### src/rtl/branch_operand_hazard_unit.sv
// ID-stage forwarding select and stall sequencer for branches/jr resolved in ID.
// Optional stall-cycle counter enabled by defining BRANCH_HAZARD_PERF_EN.
module branch_operand_hazard_unit #(
    parameter int REG_ADDR_W = 5,
    parameter int NUM_SRC    = 2,
    parameter int CNT_W      = 16
) (
    input  logic                          clk,
    input  logic                          reset,
    input  logic                          id_valid,
    input  logic                          id_is_branch,
    input  logic                          id_flush,
    input  logic [NUM_SRC*REG_ADDR_W-1:0] id_src_addr,
    input  logic [NUM_SRC-1:0]            id_src_used,
    input  logic                          ex_regwrite,
    input  logic                          ex_memread,
    input  logic [REG_ADDR_W-1:0]         ex_rd,
    input  logic                          mem_regwrite,
    input  logic                          mem_memread,
    input  logic [REG_ADDR_W-1:0]         mem_rd,
    input  logic                          wb_regwrite,
    input  logic [REG_ADDR_W-1:0]         wb_rd,
    output logic [2*NUM_SRC-1:0]          fwd_sel,
    output logic                          stall,
    output logic                          pc_write,
    output logic                          ifid_write,
    output logic                          ctrl_bubble,
    output logic [CNT_W-1:0]              stall_cycles
);

    typedef enum logic {IDLE, STALL} state_t;

    state_t               state, state_next;
    logic [1:0]           remain, remain_next;
    logic [1:0]           need_src [NUM_SRC];
    logic [1:0]           need;
    logic [2*NUM_SRC-1:0] fwd_raw;
    logic                 stall_raw;

    for (genvar g = 0; g < NUM_SRC; g++) begin : g_src
        logic [REG_ADDR_W-1:0] addr;
        logic                  active, ex_hit, mem_hit, wb_hit;

        assign addr    = id_src_addr[g*REG_ADDR_W +: REG_ADDR_W];
        assign active  = id_valid & id_is_branch & id_src_used[g] & (addr != '0);
        assign ex_hit  = ex_regwrite & (ex_rd == addr);
        assign mem_hit = mem_regwrite & (mem_rd == addr);
        assign wb_hit  = wb_regwrite & (wb_rd == addr);

        assign need_src[g] = !active                 ? 2'd0 :
                             ex_hit                  ? (ex_memread ? 2'd2 : 2'd1) :
                             (mem_hit & mem_memread) ? 2'd1 : 2'd0;

        // EX/MEM ALU result wins over MEM/WB; a load in MEM is never forwarded from there
        assign fwd_raw[2*g +: 2] = !active                  ? 2'b00 :
                                   (mem_hit & !mem_memread) ? 2'b01 :
                                   wb_hit                   ? 2'b10 : 2'b00;
    end

    always_comb begin
        need = 2'd0;
        for (int unsigned i = 0; i < NUM_SRC; i++) begin
            if (need_src[i] > need) need = need_src[i];
        end
    end

    always_comb begin
        stall_raw   = 1'b0;
        state_next  = state;
        remain_next = remain;
        case (state)
            IDLE: begin
                if ((need != 2'd0) && !id_flush) begin
                    stall_raw = 1'b1;
                    if (need == 2'd2) begin
                        state_next  = STALL;
                        remain_next = 2'd1;
                    end
                end
            end
            STALL: begin
                if (id_flush) begin
                    state_next  = IDLE;
                    remain_next = 2'd0;
                end else begin
                    stall_raw   = 1'b1;
                    remain_next = (remain != 2'd0) ? remain - 2'd1 : 2'd0;
                    if (remain <= 2'd1) state_next = IDLE;
                end
            end
            default: begin
                state_next  = IDLE;
                remain_next = 2'd0;
            end
        endcase
    end

    always_ff @(posedge clk) begin
        if (reset) begin
            state  <= IDLE;
            remain <= 2'd0;
        end else begin
            state  <= state_next;
            remain <= remain_next;
        end
    end

    assign stall       = stall_raw & !reset;
    assign pc_write    = ~stall;
    assign ifid_write  = ~stall;
    assign ctrl_bubble = stall;
    assign fwd_sel     = reset ? '0 : fwd_raw;

`ifdef BRANCH_HAZARD_PERF_EN
    logic [CNT_W-1:0] cnt;

    always_ff @(posedge clk) begin
        if (reset)
            cnt <= '0;
        else if (stall && (cnt != '1))
            cnt <= cnt + CNT_W'(1);
    end

    assign stall_cycles = cnt;
`else
    assign stall_cycles = '0;
`endif

endmodule

### config.mk
export PLATFORM = ihp-sg13g2
export DESIGN_NAME = branch_operand_hazard_unit
export DESIGN_NICKNAME = d
export VERILOG_FILES = /design/src/rtl/branch_operand_hazard_unit.sv
export SDC_FILE = /design/constraint.sdc
export NUM_CORES = 1
export LEC_CHECK = 0
export ABC_CLOCK_PERIOD_IN_PS = 1100
export BUFFER_PORTS_ARGS = -buffer_cell sg13g2_buf_1
export CORE_AREA = 18 18 81 84
export DETAILED_ROUTE_END_ITERATION = 16
export DIE_AREA = 0 0 99 102
export PLACE_DENSITY_LB_ADDON = 0.12
export SKIP_CTS_REPAIR_TIMING = 1
export SLEW_MARGIN = 25
export SYNTH_ARGS = -nofsm -noshare
export SYNTH_HDL_FRONTEND = slang
export SYNTH_SLANG_ARGS = --single-unit
### constraint.sdc
create_clock -name clk -period 1.1 [get_ports clk]
set_input_delay 0.22 -clock clk [delete_from_list [all_inputs] [get_ports clk]]
set_output_delay 0.22 -clock clk [all_outputs]
set_load 0.01 [all_outputs]
==> flow_summary.toml, run 1 <==
[outcome]
status = "complete, but fails checks"
violations = "setup timing"

[power]
seqPwrFrac = 0.290
internal_power_uw = 351
power.density_nw_per_um2 = 212
switchingPower_uw = 158
swShare = 0.310
p_leak_nw = 115
power_frac_clock = 0.179
irDropWorstVdd_mv = 1.34
total_power_uw = 509
power_frac_comb = 0.531

[synthesis]
synth_cell_types = 22
ys_warn_count = 1
syn_area_per_cell_um2 = 11.7
syn_inst = 111
ys_ff_latch = 3
synth_area_leaders = "xor2_1 31%, dfrbpq_1 11%, buf_1 10%"
synth_seq_area_share = 0.113
netlist.area_leader.share = 0.313
syn_area_um2 = 1300
synth_largest_area_cell = "xor2_1"

[route]
drc = 0
ant_nets = 0
drt_iter0_drc = 50
totalWireLength_mm = 4.63
dr.pass1.iters = 4
wl_per_cell_um = 23.2
routed_via_density = 4.96
num_vias = 988

[finish]
layout_common_cells = "55 x buf_1, 28 x xor2_1, 18 x buf_2"
area_delta_synth_final_pct = 85.3
instances_no_fill = 199
drive_above_1_share = 0.246
mostFrequentLayoutCell = "buf_1"
n_fill_cell = 239
num_antenna_cells = 0
nets = 237

[timing]
max_freq_mhz = 776
hold_slack_ps = 346
worstMarginPinSlew_ps = 159
hold_viol = 0
max_slew_margin = 0.937
worst_slack_ps = -189
finalCritPeriodShare = 1.17
setup_viol = 8
slew_violations = 0
drv_fanout = 0
setup_tns_ps = -928
rsz0062_at_grt = "true"
skew_ps = 5.05
period_needed_ps = 1290

[critical_path]
worstPathArrival_ps = 1070
worstPathMaxFanout = 2
rr_worst_depth = 3
rr_startpoint = "state$_SDFF_PP0_"
r2r-end = "remain[0]$_SDFFE_PP0P_"
worstSetupStartpointType = "input pin"
cp-end-kind = "output pin"
path_class = "in -> out"
crit_required_ps = 880
reg2reg_setup_slack_ps = 310

[min_path]
min_to = "state$_SDFF_PP0_"
min-delay-path-class = "reg -> reg"
holdPathStages = 2
holdCritStartpoint = "remain[1]$_SDFFE_PP0P_"

[global_route]
grt-busiest-layer = "Metal2"
grt_pass1_vias = 1002
grt_use_metal4 = 0
grt_max_degree = 7
grt_util_all_layers = 0.0554
antenna_found_initial = 0
grt_pass1_wl_mm = 6.20
grt_remaining_overflow = 0
metal3_usage = 0.0888
grtUsagemetal2 = 0.137

[floorplan]
dieArea_um2 = 10100
core_area_um2 = 4010
rows = 17
start_util = 0.324
dieHeight_um = 102
io_pins = 61
n_tap_cell = 0
die_x_um = 99

[placed_design]
dp_hpwl_mm = 3.70
io_buffers = 44
globalplace.congestion = 0.579
numPlacedInstances = 187
pre_cts_slack_ps = -251

[clock_network]
root_buffer = "buf_2"
clock_latency_ps = 140
cts_inserted_buffers = 3
cts_sinks = 3
clockBufferDepth = 2
tritoncts = "built"
path_clk_slew_ps = 30
htree_levels = 1

[flow_run]
cap_violations = 0
[kinds of logic after synthesis]
| family | count (synthesis) | share of synthesized area |
|---|---|---|
| and+or+nand+nor | 43 | 0.338 |
| xor gates and xnor gates | 30 | 0.336 |
| buffers and inverters | 23 | 0.122 |
| AOI/OAI and AO/OA | 10 | 0.0797 |
| DFF | 3 | 0.113 |
| other | 2 | 0.0112 |
[cell type report]
cell class	instances	area, µm²	area share
Tie cell	19	138	0.0574
Clock buffer	3	27.2	0.0113
Inverter	5	27.2	0.0113
Multi-Input combinational cell	83	1090	0.453
Clock inverter	1	5.44	0.00226
Timing Repair Buffer	85	971	0.404
Sequential cell	3	147	0.0611
[cell usage after synthesis]
cell type,instances
tiehi,1
and4_1,2
nand3_1,5
a221oi_1,1
nand3b_1,2
xnor2_1,2
dfrbpq_1,3
nand2_1,1
nor3_1,3
nor4_1,7
nor2b_1,7
tielo,1
nor2_1,8
or2_1,1
a21o_1,2
o21ai_1,2
a21oi_1,5
buf_1,18
inv_1,5
xor2_1,28
nand4_1,5
nor4_2,2
[power groups by stage]
| stage | sequential, mW | clock [mW] | combinational, mW |
|---|---|---|---|
| after CTS | 0.148 | 0.0931 | 0.184 |
| final | 0.148 | 0.0913 | 0.270 |
| after global placement | 0.149 | 0 | 0.180 |
| after global routing | 0.148 | 0.101 | 0.291 |
| after floorplan | 0.149 | 0 | 0.0972 |
| after detailed placement | 0.149 | 0 | 0.183 |
[state kept, by name (all words and copies together) (netlist names)]
register	cells
remain	2
state	1
[worst max path at each step]
stage	depth (start not counted)	end	slack (ps)	from
after floorplan	6	pc_write	-10	id_src_addr[1]
after global placement	7	stall	-250	id_src_addr[7]
after detailed placement	7	stall	-250	id_src_addr[7]
after CTS	7	stall	-250	id_src_addr[7]
after global routing	7	fwd_sel[0]	-260	mem_rd[1]
final	7	fwd_sel[0]	-190	mem_rd[1]
[through the flow]
stage	area, µm²	utilization
floorplan	1420	-
global placement	1860	0.463
detailed placement	1860	0.463
CTS	1890	0.471
global route	2400	0.600
finish	2400	0.600
[layer usage]
layer	share of wire	wire length, µm
Metal4	0.043	201
Metal5	0	0
Metal3	0.44	2020
Metal2	0.52	2400
[critical path, cell delays in order]
cell	delay (ps)
buf_2	70
xor2_1	140
nor3_2	130
nand4_1	170
buf_1	120
nor4_2	110
buf_2	110
Power figures use the tool's default switching activity.
==> run 2: changes to the inputs <==
--- a/config.mk
+++ b/config.mk
@@ -7,9 +7,10 @@
 export LEC_CHECK = 0
 export ABC_CLOCK_PERIOD_IN_PS = 1100
 export BUFFER_PORTS_ARGS = -buffer_cell sg13g2_buf_1
-export CORE_AREA = 18 18 81 84
+export CELL_PAD_IN_SITES_DETAIL_PLACEMENT = 1
+export CELL_PAD_IN_SITES_GLOBAL_PLACEMENT = 2
+export CORE_UTILIZATION = 22
 export DETAILED_ROUTE_END_ITERATION = 16
-export DIE_AREA = 0 0 99 102
 export PLACE_DENSITY_LB_ADDON = 0.12
 export SKIP_CTS_REPAIR_TIMING = 1
 export SLEW_MARGIN = 25
==> run 2 against run 1 <==
The run still ends with setup timing unresolved. Clock power rose by 59%. Cell area is 2.0% higher. Sequential power about the same. Register-to-register slack got worse by 30 ps. Sequential cell count stayed put. Global-route usage is 0.32 points lower. Die area up 24%. First-iteration DRC count fell by 44%. Cell count is 3.5% higher. Combinational power is 1% higher. Non-clock buffer count rose by 7.
==> flow_summary.toml, run 2 (synthesis gave the netlist of run 1 again) <==
[placed_design]
globalplace.congestion = 0.544
numPlacedInstances = 195
io_buffers = 44
pre_cts_slack_ps = -306
post_dp_cell_area_um2 = 1910
dp_hpwl_mm = 4.17

[floorplan]
core_area_um2 = 5480
dieHeight_um = 112
die_x_um = 112
io_pins = 61
n_tap_cell = 0
dieArea_um2 = 12500
start_util = 0.237
rows = 19

[power]
total_power_uw = 567
irDropWorstVdd_mv = 1.58
p_leak_nw = 183
power.density_nw_per_um2 = 231

[clock_network]
htree_levels = 1
root_buffer = "buf_4"
cts_inserted_buffers = 3
tritoncts = "built"
clockBufferDepth = 2
path_clk_slew_ps = 30
cts_sinks = 3
clock_latency_ps = 150

[timing]
setup_viol = 9
skew_ps = 2.76
rsz0062_at_grt = "true"
worst_slack_ps = -203
slew_violations = 0
finalCritPeriodShare = 1.18
drv_fanout = 0
max_freq_mhz = 768
setup_tns_ps = -1280
worstMarginPinSlew_ps = 155
hold_viol = 0
hold_slack_ps = 346
max_slew_margin = 0.938
period_needed_ps = 1300

[global_route]
grt_pass1_wl_mm = 7.24
grt_util_all_layers = 0.0522
grt_pass1_vias = 1078
grt_remaining_overflow = 0
grt_max_degree = 7
antenna_found_initial = 0

[critical_path]
path_class = "in -> out"
crit_required_ps = 880
worstPathMaxFanout = 3
worstPathArrival_ps = 1080
worstSetupStartpointType = "input pin"
cp-end-kind = "output pin"

[route]
num_vias = 984
dr_wl_metal4_um = 28
routed_via_density = 4.78
wl_metal2_mm = 3.02
drt_iter0_drc = 28
wl_per_cell_um = 24.9
wl_metal3_mm = 2.09
ant_nets = 0
dr.pass1.iters = 4
totalWireLength_mm = 5.14
drc = 0

[flow_run]
cap_violations = 0

[outcome]
status = "complete, but fails checks"
violations = "setup timing"

[finish]
area_delta_synth_final_pct = 89.0
num_antenna_cells = 0
finalCoreUtilization = 0.447
mostFrequentLayoutCell = "buf_1"
biggestRegsByFlops = "remain (2), state (1)"
nets = 244
largest-register = "remain"
instances_no_fill = 206
final_area_um2 = 2450
layout_common_cells = "68 x buf_1, 28 x xor2_1, 16 x tielo"
drive_above_1_share = 0.214
largest_reg_flops = 2

[min_path]
min-delay-path-class = "reg -> reg"
run 2: cell types whose count changed in the layout (fill, tap and decap cells not counted):
cell,before,now
buf_1,55,68
buf_2,18,11
buf_4,3,6
buf_8,7,4
a21oi_1,2,1
a21oi_2,3,4
buf_16,5,6
nor2_1,6,5
nor2_2,2,3
nor4_1,1,2
nor4_2,8,7
run 2: routing by layer:
layer   track usage  up-vias  part of all wire
Metal1            -      536                 -
Metal2        0.136      439              0.59
Metal3       0.0797        9              0.41
Metal4            0        0            0.0054
Metal5            0        -                 0
run 2: cell type report:
| cell class | count | area, µm² |
|---|---|---|
| fill | 433 | 3030 |
| multi-input combinational | 83 | 1090 |
| timing repair buffer | 92 | 1000 |
| sequential | 3 | 147 |
| tie | 19 | 138 |
| clock buffer | 3 | 43.5 |
| inverter | 5 | 27.2 |
| clock inverter | 1 | 5.44 |
run 2: final timing paths:
check | end | start | slack [ps] | cells after the start
setup / recovery | ctrl_bubble | id_src_addr[5] | -200 | 9
hold / removal | state$_SDFF_PP0_ | remain[1]$_SDFFE_PP0P_ | 350 | 2
setup reg to reg | remain[0]$_SDFFE_PP0P_ | state$_SDFF_PP0_ | 280 | 3
hold reg to reg | state$_SDFF_PP0_ | remain[1]$_SDFFE_PP0P_ | 350 | 2
run 2: critical path: stages:
cell	delay (ps)
buf_16	60
buf_16	70
xor2_1	110
nor3_2	130
nand4_1	120
buf_2	110
a21oi_2	90
a21o_1	100
buf_2	90
run 2: report_power, final:
part | internal (mW) | switching (mW)
combinational | 0.147 | 0.127
clock | 0.102 | 0.0433
sequential | 0.148 | 0.0000575
total | 0.396 | 0.170
==> run 3: changes to the inputs <==
--- a/config.mk
+++ b/config.mk
@@ -6,11 +6,11 @@
 export NUM_CORES = 1
 export LEC_CHECK = 0
 export ABC_CLOCK_PERIOD_IN_PS = 1100
-export BUFFER_PORTS_ARGS = -buffer_cell sg13g2_buf_1
 export CELL_PAD_IN_SITES_DETAIL_PLACEMENT = 1
 export CELL_PAD_IN_SITES_GLOBAL_PLACEMENT = 2
-export CORE_UTILIZATION = 22
+export CORE_UTILIZATION = 33
 export DETAILED_ROUTE_END_ITERATION = 16
+export DONT_BUFFER_PORTS = 1
 export PLACE_DENSITY_LB_ADDON = 0.12
 export SKIP_CTS_REPAIR_TIMING = 1
 export SLEW_MARGIN = 25
==> run 3 against run 2 <==
Non-clock buffer count is 81 lower. Clock power fell by 38%. The run still ends with setup timing unresolved. Maximum frequency is 15% higher. Combinational power fell by 57%. Cell count down 39%. Register-to-register slack hardly changed. Total power is 37% lower. Wire length shrank 27%.
==> flow_summary.toml, run 3 (synthesis gave the netlist of run 1 again) <==
[floorplan]
start_util = 0.344
io_pins = 61
core_area_um2 = 3770
rows = 16
dieHeight_um = 97.7
n_tap_cell = 0
die_x_um = 97.7
dieArea_um2 = 9550

[timing]
skew_ps = 0.678
hold_viol = 0
worst_slack_ps = -29.8
max_slew_margin = 0.923
setup_viol = 5
setup_tns_ps = -105
rsz0062_at_grt = "true"
slew_violations = 0
worstMarginPinSlew_ps = 194
max_freq_mhz = 885
period_needed_ps = 1130
drv_fanout = 0
hold_slack_ps = 147
finalCritPeriodShare = 1.03

[clock_network]
cts_inserted_buffers = 3
cts_sinks = 3
path_clk_slew_ps = 30
tritoncts = "built"
htree_levels = 1
clockBufferDepth = 2
clock_latency_ps = 130
root_buffer = "buf_2"

[placed_design]
numPlacedInstances = 119
globalplace.congestion = 0.557
dp_hpwl_mm = 3.39
io_buffers = 0
post_dp_cell_area_um2 = 1360

[route]
dr.pass1.iters = 4
wl_metal3_mm = 1.85
ant_nets = 0
wl_per_cell_um = 30.0
totalWireLength_mm = 3.75
dr_wl_metal4_um = 10
drc = 0
num_vias = 682
drt_iter0_drc = 18
routed_via_density = 5.46
wl_metal2_mm = 1.89

[finish]
finalCoreUtilization = 0.397
final_area_um2 = 1500
largest-register = "remain"
biggestRegsByFlops = "remain (2), state (1)"
area_delta_synth_final_pct = 15.4
nets = 163
num_antenna_cells = 0
drive_above_1_share = 0.152
largest_reg_flops = 2
multi_input_area_um2 = 1050
ff_latch_area_um2 = 147
mostFrequentLayoutCell = "xor2_1"
n_fill_cell = 293
instances_no_fill = 125
layout_common_cells = "28 x xor2_1, 16 x tielo, 8 x nor2_1, 8 x buf_1"

[min_path]
min-delay-path-class = "in -> reg"

[power]
irDropWorstVdd_mv = 0.931
power.density_nw_per_um2 = 238
p_leak_nw = 133

[critical_path]
worstSetupStartpointType = "input pin"
crit_required_ps = 880
cpPeakStageDelay_ps = 180
path_class = "in -> out"
slowest_stage = "nor4_1"
crit_chain = "nor4_1 -> a21oi_2 -> nand3_1 -> nand3b_1 -> a21oi_2 -> buf_8"
cp-end-kind = "output pin"
worstPathArrival_ps = 910
worstPathMaxFanout = 4
path_common_cell = "a21oi_2"

[global_route]
antenna_found_initial = 0
grt_max_degree = 9
grt_pass1_wl_mm = 5.61
grt_remaining_overflow = 0
grt_pass1_vias = 790
grt_util_all_layers = 0.0554

[outcome]
status = "complete, but fails checks"
violations = "setup timing"

[flow_run]
cap_violations = 0
## run 3: area by class of cell
cell class | count | share of cell area
Inverter | 5 | 0.0182
Clock buffer | 3 | 0.0182
Timing Repair Buffer | 11 | 0.0667
Clock inverter | 1 | 0.00364
Multi-Input combinational cell | 83 | 0.703
Sequential cell | 3 | 0.0982
Tie cell | 19 | 0.0921
## run 3: critical path: cells and delay by family
kind                   cells  cell delay [ps]
buffers and inverters      1               90
AOI/OAI and AO/OA          2              240
and+or+nand+nor            3              370
## run 3: layer usage
layer / vias to the layer above / GRT usage / share of wire
Metal3: 2 / 0.0952 / 0.49
Metal1: 374 / - / -
Metal5: - / 0 / 0
Metal4: 0 / 0.000524 / 0.0027
Metal2: 306 / 0.130 / 0.50
## run 3: per-stage QoR
step           worst slack, ps  power, mW
4_1_cts                  -61.9      0.345
5_1_grt                   -101      0.377
2_1_floorplan            -13.8      0.246
3_5_place_dp             -50.8      0.255
6_report                 -29.8      0.356
3_3_place_gp             -51.7      0.253
## run 3: path summary, 6_finish.rpt
| kind | start | to | slack, ps | cells after the start |
|---|---|---|---|---|
| hold reg to reg | remain[1]$_SDFFE_PP0P_ | state$_SDFF_PP0_ | 350 | 2 |
| hold / removal | reset | remain[0]$_SDFFE_PP0P_ | 150 | 1 |
| setup reg to reg | state$_SDFF_PP0_ | remain[0]$_SDFFE_PP0P_ | 280 | 3 |
| setup / recovery | id_src_addr[1] | pc_write | -30 | 6 |
## run 3: power breakdown
| part | internal, mW | switching [mW] |
|---|---|---|
| sequential | 0.148 | 0.0000541 |
| combinational | 0.0562 | 0.0618 |
| clock | 0.0558 | 0.0337 |
